--- src/rtl/timing_loop_ctrl.sv ---
// Acquisition/tracking sequencer for the Gardner timing loop: grades mean |err|
// over fixed symbol windows and drives hold/reload/gain controls plus lock status.
module timing_loop_ctrl #(
  parameter int          WIN_LOG2    = 4,
  parameter int          CONFIRM     = 3,
  parameter logic [20:0] LOCK_THR    = 21'd512,
  parameter logic [20:0] UNLOCK_THR  = 21'd2048,
  parameter int          ACQ_TIMEOUT = 1024,
  parameter logic [3:0]  GAIN_ACQ    = 4'd6,
  parameter logic [3:0]  GAIN_TRK    = 4'd8,
  parameter logic [15:0] WN_INIT     = 16'h0147,
  parameter logic [15:0] WN_MIN      = 16'h0100,
  parameter logic [15:0] WN_MAX      = 16'h0190
) (
  input  logic        i_clk,
  input  logic        i_rst_n,
  input  logic        i_enable,
  input  logic        i_sync_flag,
  input  logic [21:0] i_err,
  input  logic [15:0] i_wn_in,
  output logic        o_loop_hold,
  output logic        o_loop_load,
  output logic [15:0] o_wn_init,
  output logic [3:0]  o_gain_shift,
  output logic        o_lock,
  output logic [1:0]  o_state,
  output logic        o_acq_timeout,
  output logic        o_lock_lost
);

  typedef enum logic [1:0] {
    ST_IDLE   = 2'd0,
    ST_RELOAD = 2'd1,
    ST_ACQ    = 2'd2,
    ST_TRACK  = 2'd3
  } state_t;

  localparam int ACC_W = 21 + WIN_LOG2;
  localparam int CNT_W = $clog2(CONFIRM + 1);
  localparam int SYM_W = $clog2(ACQ_TIMEOUT + 1);
  localparam logic [WIN_LOG2-1:0] WIN_LAST   = '1;
  localparam logic [CNT_W-1:0]    CONFIRM_M1 = CNT_W'(CONFIRM - 1);
  localparam logic [SYM_W-1:0]    TIMEOUT_M1 = SYM_W'(ACQ_TIMEOUT - 1);

  state_t              r_state;
  logic                r_hold;
  logic                r_load;
  logic [3:0]          r_gain;
  logic                r_lock;
  logic                r_acq_timeout;
  logic                r_lock_lost;
  logic [ACC_W-1:0]    r_acc;
  logic [WIN_LOG2-1:0] r_win_cnt;
  logic [CNT_W-1:0]    r_good_cnt;
  logic [CNT_W-1:0]    r_bad_cnt;
  logic [SYM_W-1:0]    r_sym_cnt;

  state_t           w_next;
  logic             w_timeout;
  logic             w_lost;
  logic [20:0]      w_abs;
  logic [ACC_W-1:0] w_sum;
  logic [20:0]      w_mean;
  logic             w_win_end;
  logic             w_range_bad;
  logic             w_good;
  logic             w_bad;
  logic             w_run;

  // -2^21 has no 21-bit magnitude, so it saturates to the largest one.
  always_comb begin
    w_abs = i_err[20:0];
    if (i_err[21]) begin
      if (i_err[20:0] == 21'd0) w_abs = '1;
      else                      w_abs = ~i_err[20:0] + 21'd1;
    end
  end

  assign w_sum       = r_acc + ACC_W'(w_abs);
  assign w_mean      = w_sum[ACC_W-1:WIN_LOG2];
  assign w_win_end   = i_sync_flag && (r_win_cnt == WIN_LAST);
  assign w_range_bad = (i_wn_in < WN_MIN) || (i_wn_in > WN_MAX);
  assign w_good      = w_mean < LOCK_THR;
  assign w_bad       = w_mean > UNLOCK_THR;

  always_comb begin
    w_next    = r_state;
    w_timeout = 1'b0;
    w_lost    = 1'b0;
    case (r_state)
      ST_IDLE:   if (i_enable) w_next = ST_RELOAD;
      ST_RELOAD: w_next = i_enable ? ST_ACQ : ST_IDLE;
      ST_ACQ: begin
        if (!i_enable) begin
          w_next = ST_IDLE;
        end else if (i_sync_flag) begin
          if (w_range_bad) begin
            w_next = ST_RELOAD;
          end else if (w_win_end && w_good && (r_good_cnt == CONFIRM_M1)) begin
            w_next = ST_TRACK;
          end else if (r_sym_cnt == TIMEOUT_M1) begin
            w_next    = ST_RELOAD;
            w_timeout = 1'b1;
          end
        end
      end
      ST_TRACK: begin
        if (!i_enable) begin
          w_next = ST_IDLE;
        end else if (i_sync_flag) begin
          if (w_range_bad) begin
            w_next = ST_RELOAD;
          end else if (w_win_end && w_bad && (r_bad_cnt == CONFIRM_M1)) begin
            w_next = ST_RELOAD;
            w_lost = 1'b1;
          end
        end
      end
      default: w_next = ST_IDLE;
    endcase
  end

  // Counters only run while staying inside ACQ/TRACK; any other path clears them.
  assign w_run = ((r_state == ST_ACQ) || (r_state == ST_TRACK)) &&
                 ((w_next == ST_ACQ) || (w_next == ST_TRACK));

  always_ff @(posedge i_clk) begin
    if (!i_rst_n) begin
      r_state       <= ST_IDLE;
      r_hold        <= 1'b1;
      r_load        <= 1'b0;
      r_gain        <= GAIN_ACQ;
      r_lock        <= 1'b0;
      r_acq_timeout <= 1'b0;
      r_lock_lost   <= 1'b0;
      r_acc         <= '0;
      r_win_cnt     <= '0;
      r_good_cnt    <= '0;
      r_bad_cnt     <= '0;
      r_sym_cnt     <= '0;
    end else begin
      r_state       <= w_next;
      r_hold        <= (w_next == ST_IDLE) || (w_next == ST_RELOAD);
      r_load        <= (w_next == ST_RELOAD);
      r_gain        <= (w_next == ST_TRACK) ? GAIN_TRK : GAIN_ACQ;
      r_lock        <= (w_next == ST_TRACK);
      r_acq_timeout <= w_timeout;
      r_lock_lost   <= w_lost;
      if (!w_run) begin
        r_acc      <= '0;
        r_win_cnt  <= '0;
        r_good_cnt <= '0;
        r_bad_cnt  <= '0;
        r_sym_cnt  <= '0;
      end else if (i_sync_flag) begin
        if (w_win_end) begin
          r_acc     <= '0;
          r_win_cnt <= '0;
          if (r_state == ST_ACQ) r_good_cnt <= w_good ? r_good_cnt + CNT_W'(1) : '0;
          else                   r_bad_cnt  <= w_bad  ? r_bad_cnt  + CNT_W'(1) : '0;
        end else begin
          r_acc     <= w_sum;
          r_win_cnt <= r_win_cnt + WIN_LOG2'(1);
        end
        if (r_state == ST_ACQ) r_sym_cnt <= r_sym_cnt + SYM_W'(1);
      end
    end
  end

  assign o_state       = r_state;
  assign o_loop_hold   = r_hold;
  assign o_loop_load   = r_load;
  assign o_gain_shift  = r_gain;
  assign o_lock        = r_lock;
  assign o_acq_timeout = r_acq_timeout;
  assign o_lock_lost   = r_lock_lost;
  assign o_wn_init     = WN_INIT;

endmodule

--- config.mk ---
export PLATFORM = ihp-sg13g2
export DESIGN_NAME = timing_loop_ctrl
export DESIGN_NICKNAME = d
export VERILOG_FILES = /design/src/rtl/timing_loop_ctrl.sv
export SDC_FILE = /design/constraint.sdc
export NUM_CORES = 1
export LEC_CHECK = 0
export BUFFER_PORTS_ARGS = -buffer_cell sg13g2_buf_2
export CAP_MARGIN = 20
export CORE_ASPECT_RATIO = 0.7
export CORE_MARGIN = 20
export CORE_UTILIZATION = 25
export DETAILED_ROUTE_END_ITERATION = 16
export GPL_TIMING_DRIVEN = 0
export PLACE_DENSITY_LB_ADDON = 0.05
export SLEW_MARGIN = 20
export SYNTH_ARGS = -nofsm -noshare
export SYNTH_HDL_FRONTEND = slang
export SYNTH_SLANG_ARGS = --single-unit
export TNS_END_PERCENT = 30
--- constraint.sdc ---
create_clock -name i_clk -period 5.9 [get_ports i_clk]
set_input_delay 0 -clock i_clk [delete_from_list [all_inputs] [get_ports i_clk]]
set_output_delay 0 -clock i_clk [all_outputs]
set_load 0.1 [all_outputs]
==> out/results.txt, run 1 <==
status -> finished clean
Clock Path Buffers -> 2
Total Routing Usage GR -> 6.424%
worst skew pair latency -> 190 ps
drc violations -> 0
global route overflow -> 0
sequential share of power -> 54.2%
switch share -> 25.59%
CTS tree -> built
Critical path buffers and inverters -> 11
commonest cells after routing, fill and taps aside -> buf_1, nor2_1, o21ai_1
number of global-route vias before repair -> 6,442
Max stage delay on crit path -> 400 ps
Final Hold Viols -> 0
Setup TNS -> 0 ps
largest net degree at the start of global routing -> 9
CP Launch Type -> primary input
post-synth top area share -> 23.56%
Root Buffer -> buf_8
number of cell rows -> 45
DR pass1 iterations -> 4
die height -> 214.0 um
Worst Skew -> 5.856 ps
HPWL after DPL -> 25,450 um
Worst Hold Class -> in -> reg
Max-Cap Viols -> 0
port bufs -> 39
R2R setup slack -> 2120 ps
f_max -> 247.2 MHz
cell-internal power -> 0.6528 mW
area grow syn2layout -> 12.42%
CP Capture Type -> flip-flop
largest cells by area after synthesis -> dfrbpq_1, o21ai_1, nor2_1
number of CTS-inserted buffers -> 9
Clock power frac -> 24.8%
DR WL Metal3 -> 16,440 um
Die Wd -> 288.6 um
CP required -> 5960 ps
max_slew headroom -> 81.76%
Final ANT Viol Nets -> 0
die area -> 61,760 um2
CP Class -> in -> reg
post-DR wirelength/cell -> 29.28 um
routability congestion estimate -> 0.4994
Synth Cell Area -> 10,810 um2
measured slew at the worst slew-check pin -> 457.4 ps
min cycle time layout -> 4045 ps
Core ar. -> 42,210 um2
yosys warns -> 1
Most Frequent Cell on Critical Path -> buf_1
Design Area, Final -> 12,160 um2
Switch Pwr -> 0.2251 mW
n_taps -> 0
I/O pins -> 69
vias per cell -> 5.985
post-synth cell types -> 38
maximum VDD drop -> 1.197 mV
Top delay family on crit path -> buffers and inverters
crit path max-delay cell type -> nand4_1
DR WL Metal4 -> 60 um
via count -> 6,153
Setup violations, final -> 0
Combinational Power Share -> 21.0%
Leak Pwr -> 1902 nW
number of cells upsized or downsized after cts -> 0
RSZ-0062 raised after global routing -> false
period utilization -> 68.56%
final core occ -> 28.80%
Clock Pin Slew Worst Setup and Hold Paths -> 40 ps
first-pass GRT wire length -> 44,810 um
WP data arrival -> 4100 ps
initial core utilization -> 25.62%
largest fanout on the critical path -> 8
Iteration-0 DRC Markers -> 246
Syn Inst Count -> 872
wl on Metal2 -> 13,600 um
n_diodes -> 0
placed inst area -> 11,920 um2
Slew Limit Fails -> 0
post-synth top area cell -> dfrbpq_1
most common cell after layout, fill and taps aside -> buf_1
H-tree levels -> 3
Setup Buffers After CTS -> 0
CP Cell Sequence -> buf_2 > inv_1 > buf_1 > buf_1 > buf_1 > nor2_1 > o21ai_1 > nand4_1 > buf_1 > buf_1 > xnor2_1 > nor3_1 > and4_1 > a21o_1 > buf_2 > xnor2_1 > nand4_1 > nor4_2 > a21o_1 > a22oi_1 > buf_8 > buf_16 > buf_1 > nor2_2
Final Non-Filler Cells -> 1,028
max-fanout violation count -> 0
post-synthesis register bit count -> 52
Power Dens Cells -> 72.37 nW/um2
nets@finish -> 1,068
number of antenna violations at the first check in global routing -> 0
share of cells above drive strength 1 -> 12.74%
syn_area_per_cell -> 12.40 um2
Cell Count Post-Placement -> 1,015
Seq/Total Area, Yosys -> 23.56%
hold buffers post-CTS -> 0
clock sink count -> 52
overall routed net length -> 30,100 um
## per-stage QoR
step           setup WS [ps]  total power, mW  hold WS (ps)
6_report                1855           0.8798         30.04
5_1_grt                 1455           0.9194         11.32
4_1_cts                 1803           0.8863         4.890
3_5_place_dp            1598           0.6650         222.1
3_3_place_gp            2114           0.6633         228.5
2_1_floorplan           3188           0.6192         116.3
## area by class of cell
| class | instances | area, um2 |
|---|---|---|
| clock inverters | 4 | 21.77 |
| plain buffers | 94 | 932.6 |
| fillers | 2990 | 30060 |
| multi-input cells | 689 | 7129 |
| clock buffers | 9 | 212.3 |
| flip-flops and latches | 52 | 2547 |
| inverters | 35 | 190.5 |
| tie cells | 69 | 500.8 |
| repair buffers | 76 | 622.3 |
## final timing paths
check,from,to,cells past startpoint
min,i_enable,o_state[1],3
max,i_err[21],r_acc[8],24
max reg2reg,r_acc[4],r_acc[8],21
min reg2reg,r_good_cnt[0],r_good_cnt[0],2
## synthesized netlist by cell type, drive strengths merged
master,number
buf,94
or3,9
nand3b,5
nor2b,26
nor4,19
nand3,31
nor3,31
a221oi,26
and4,7
and2,36
and3,11
tiehi,1
o21ai,69
a21o,16
dfrbpq,52
a21oi,55
mux2,7
nand4,29
nor2,118
nand2b,14
xor2,21
tielo,1
a22oi,31
xnor2,39
or4,13
inv,35
nand2,67
or2,9
## worst min-delay path, stage by stage
cell	delay [ps]
buf_2	60
nand2_1	70
a21oi_1	40
## state kept, by name (all words and copies together) (netlist names)
register / flops
r_sym_cnt: 11
o_state: 2
r_good_cnt: 2
o_loop_hold: 1
r_win_cnt: 4
o_acq_timeout: 1
r_acc: 25
o_gain_shift: 2
r_bad_cnt: 2
o_lock_lost: 1
o_loop_load: 1
## power by group through the flow
stage               combinational [mW]  clock, mW  sequential [mW]
floorplan                        0.133          0            0.486
global placement                 0.181          0            0.482
detailed placement               0.183          0            0.482
CTS                              0.183      0.226            0.477
global route                     0.203      0.239            0.477
finish                           0.185      0.218            0.477
## logic make-up after synthesis
logic type | count (synthesis) | synth area share, %
and+or+nand+nor | 425 | 37.55
AOI/OAI and AO/OA | 197 | 19.14
buffers and inverters | 129 | 10.39
xor gates and xnor gates | 60 | 8.055
DFF | 52 | 23.56
muxes | 7 | 1.175
other | 2 | 0.1342
## per-layer routing
| layer | vias up | part of all wire (%) | track usage (%) |
|---|---|---|---|
| Metal1 | 3309 | - | - |
| Metal5 | - | 0 | 0 |
| Metal4 | 0 | 0.20 | 0 |
| Metal3 | 25 | 55 | 12.92 |
| Metal2 | 2819 | 45 | 12.64 |
No activity file was read; power rests on OpenSTA's default activity.
==> run 2, diff against run 1 <==
==> constraint.sdc (replaced) <==
create_clock -name i_clk -period 4.09 [get_ports i_clk]
set_input_delay 0 -clock i_clk [delete_from_list [all_inputs] [get_ports i_clk]]
set_output_delay 0 -clock i_clk [all_outputs]
set_load 0.1 [all_outputs]
==> out/results.txt, run 2 (synthesis results as in run 1) <==
Power Dens Cells -> 103.8 nW/um2
number of CTS-inserted buffers -> 9
I/O pins -> 69
Slew Limit Fails -> 0
WP data arrival -> 3740 ps
n_taps -> 0
largest fanout on the critical path -> 8
commonest cells after routing, fill and taps aside -> buf_1, nor2_1, o21ai_1
first-pass GRT wire length -> 44,820 um
CP Class -> in -> reg
Iteration-0 DRC Markers -> 242
CTS tree -> built
worst skew pair latency -> 190 ps
drc violations -> 0
Largest regs -> r_acc (25), r_sym_cnt (11), r_win_cnt (4)
Metal3 usage in global routing -> 12.92%
vias per cell -> 5.975
f_max -> 271.9 MHz
routability congestion estimate -> 0.4994
port bufs -> 39
via count -> 6,184
period utilization -> 89.91%
register with the most flip-flops -> r_acc
Metal2 usage -> 12.64%
Clock Path Buffers -> 2
max-fanout violation count -> 0
switch share -> 25.57%
CP required -> 4150 ps
post-DR wirelength/cell -> 29.12 um
Total Routing Usage GR -> 6.424%
Switch Pwr -> 0.3243 mW
CP Launch Type -> primary input
area grow syn2layout -> 12.99%
nets@finish -> 1,075
Die Wd -> 288.6 um
Max-Cap Viols -> 0
RSZ-0062 raised after global routing -> false
sequential share of power -> 54.3%
number of antenna violations at the first check in global routing -> 0
share of cells above drive strength 1 -> 12.95%
max reg flops -> 25
global route overflow -> 0
Root Buffer -> buf_8
die height -> 214.0 um
status -> finished clean
min cycle time layout -> 3677 ps
Worst Skew -> 5.168 ps
Setup violations, final -> 0
Cell Count Post-Placement -> 1,015
Final ANT Viol Nets -> 0
clock sink count -> 52
Core ar. -> 42,210 um2
die area -> 61,760 um2
H-tree levels -> 3
maximum VDD drop -> 1.362 mV
cell-internal power -> 0.9419 mW
Final Hold Viols -> 0
n_diodes -> 0
overall routed net length -> 30,140 um
Worst Hold Class -> in -> reg
CP Capture Type -> flip-flop
hold buffers post-CTS -> 0
Clock power frac -> 24.7%
HPWL after DPL -> 25,450 um
Leak Pwr -> 1898 nW
max_slew headroom -> 81.68%
most common cell after layout, fill and taps aside -> buf_1
number of cell rows -> 45
GRT Metal4 Usage -> 0%
Final Non-Filler Cells -> 1,035
measured slew at the worst slew-check pin -> 459.4 ps
Combinational Power Share -> 21.1%
busiest grt layer -> Metal3
DR pass1 iterations -> 6
initial core utilization -> 25.62%
largest net degree at the start of global routing -> 9
Clock Pin Slew Worst Setup and Hold Paths -> 40 ps
Design Power -> 1.268 mW
number of global-route vias before repair -> 6,446
-- run 2: changes by cell type in the layout (fill, tap and decap cells not counted) --
cell	change
buf_2	+2
buf_1	+4
buf_4	+1
-- run 2: routing by layer --
metal,vias up,routed length (um)
Metal1,3323,-
Metal2,2834,13570
Metal3,27,16480
Metal4,0,92
Metal5,-,0
-- run 2: path summary, 6_finish.rpt --
check	cells after the start	from	slack, ps	to
max	24	i_err[21]	410	r_acc[8]
min	3	i_enable	30	o_state[1]
max reg2reg	21	r_acc[4]	630	r_acc[8]
min reg2reg	2	r_good_cnt[0]	320	r_good_cnt[0]
-- run 2: layout make-up --
| type | instances | area (um2) |
|---|---|---|
| Tie cell | 69 | 500.8 |
| Timing Repair Buffer | 83 | 684.0 |
| Fill cell | 2993 | 29990 |
| Buffer | 94 | 932.6 |
| Clock inverter | 4 | 21.77 |
| Clock buffer | 9 | 212.3 |
| Multi-Input combinational cell | 689 | 7129 |
| Sequential cell | 52 | 2547 |
| Inverter | 35 | 190.5 |
-- run 2: repair_timing --
action / CTS / global route
gates resized for setup: 0 / 1
setup buffers: 2 / 5
endpoints found under the setup margin: 2 / 32
pin swaps: 1 / 2
hold endpoints to repair: 0 / 0
-- run 2: power groups by stage --
stage / Combinational, mW / Clock (mW) / Sequential, mW
after floorplan: 0.191 / 0 / 0.702
after global placement: 0.261 / 0 / 0.696
after detailed placement: 0.263 / 0 / 0.696
after CTS: 0.265 / 0.326 / 0.688
after global routing: 0.293 / 0.345 / 0.688
final: 0.267 / 0.313 / 0.688
-- run 2: stage by stage --
step	worst slack, ps	setup TNS (ps)	utilization [%]	hold slack [ps]	instance area (um2)
CTS	77.93	0	28.85	4.890	12180
global placement	303.7	0	27.61	228.5	11650
finish	412.8	0	28.94	30.60	12220
detailed placement	-212.0	-5178	28.24	222.1	11920
global route	111.3	0	28.94	11.32	12220
floorplan	1378	0	-	116.3	11300
-- run 2: worst max-delay path: stages --
cell     delay (ps)
buf_2            90
inv_1           100
buf_1           220
buf_1           220
buf_1           250
nor2_1           70
o21ai_1          50
nand4_1         180
buf_1           160
buf_1           190
xnor2_1         150
nor3_1          110
and4_1          270
a21oi_2         200
o21ai_1         130
buf_2           120
a22oi_1         160
nor4_2          220
a21o_1          170
a22oi_1         100
buf_8           140
buf_16           90
buf_1           240
nor2_2          110
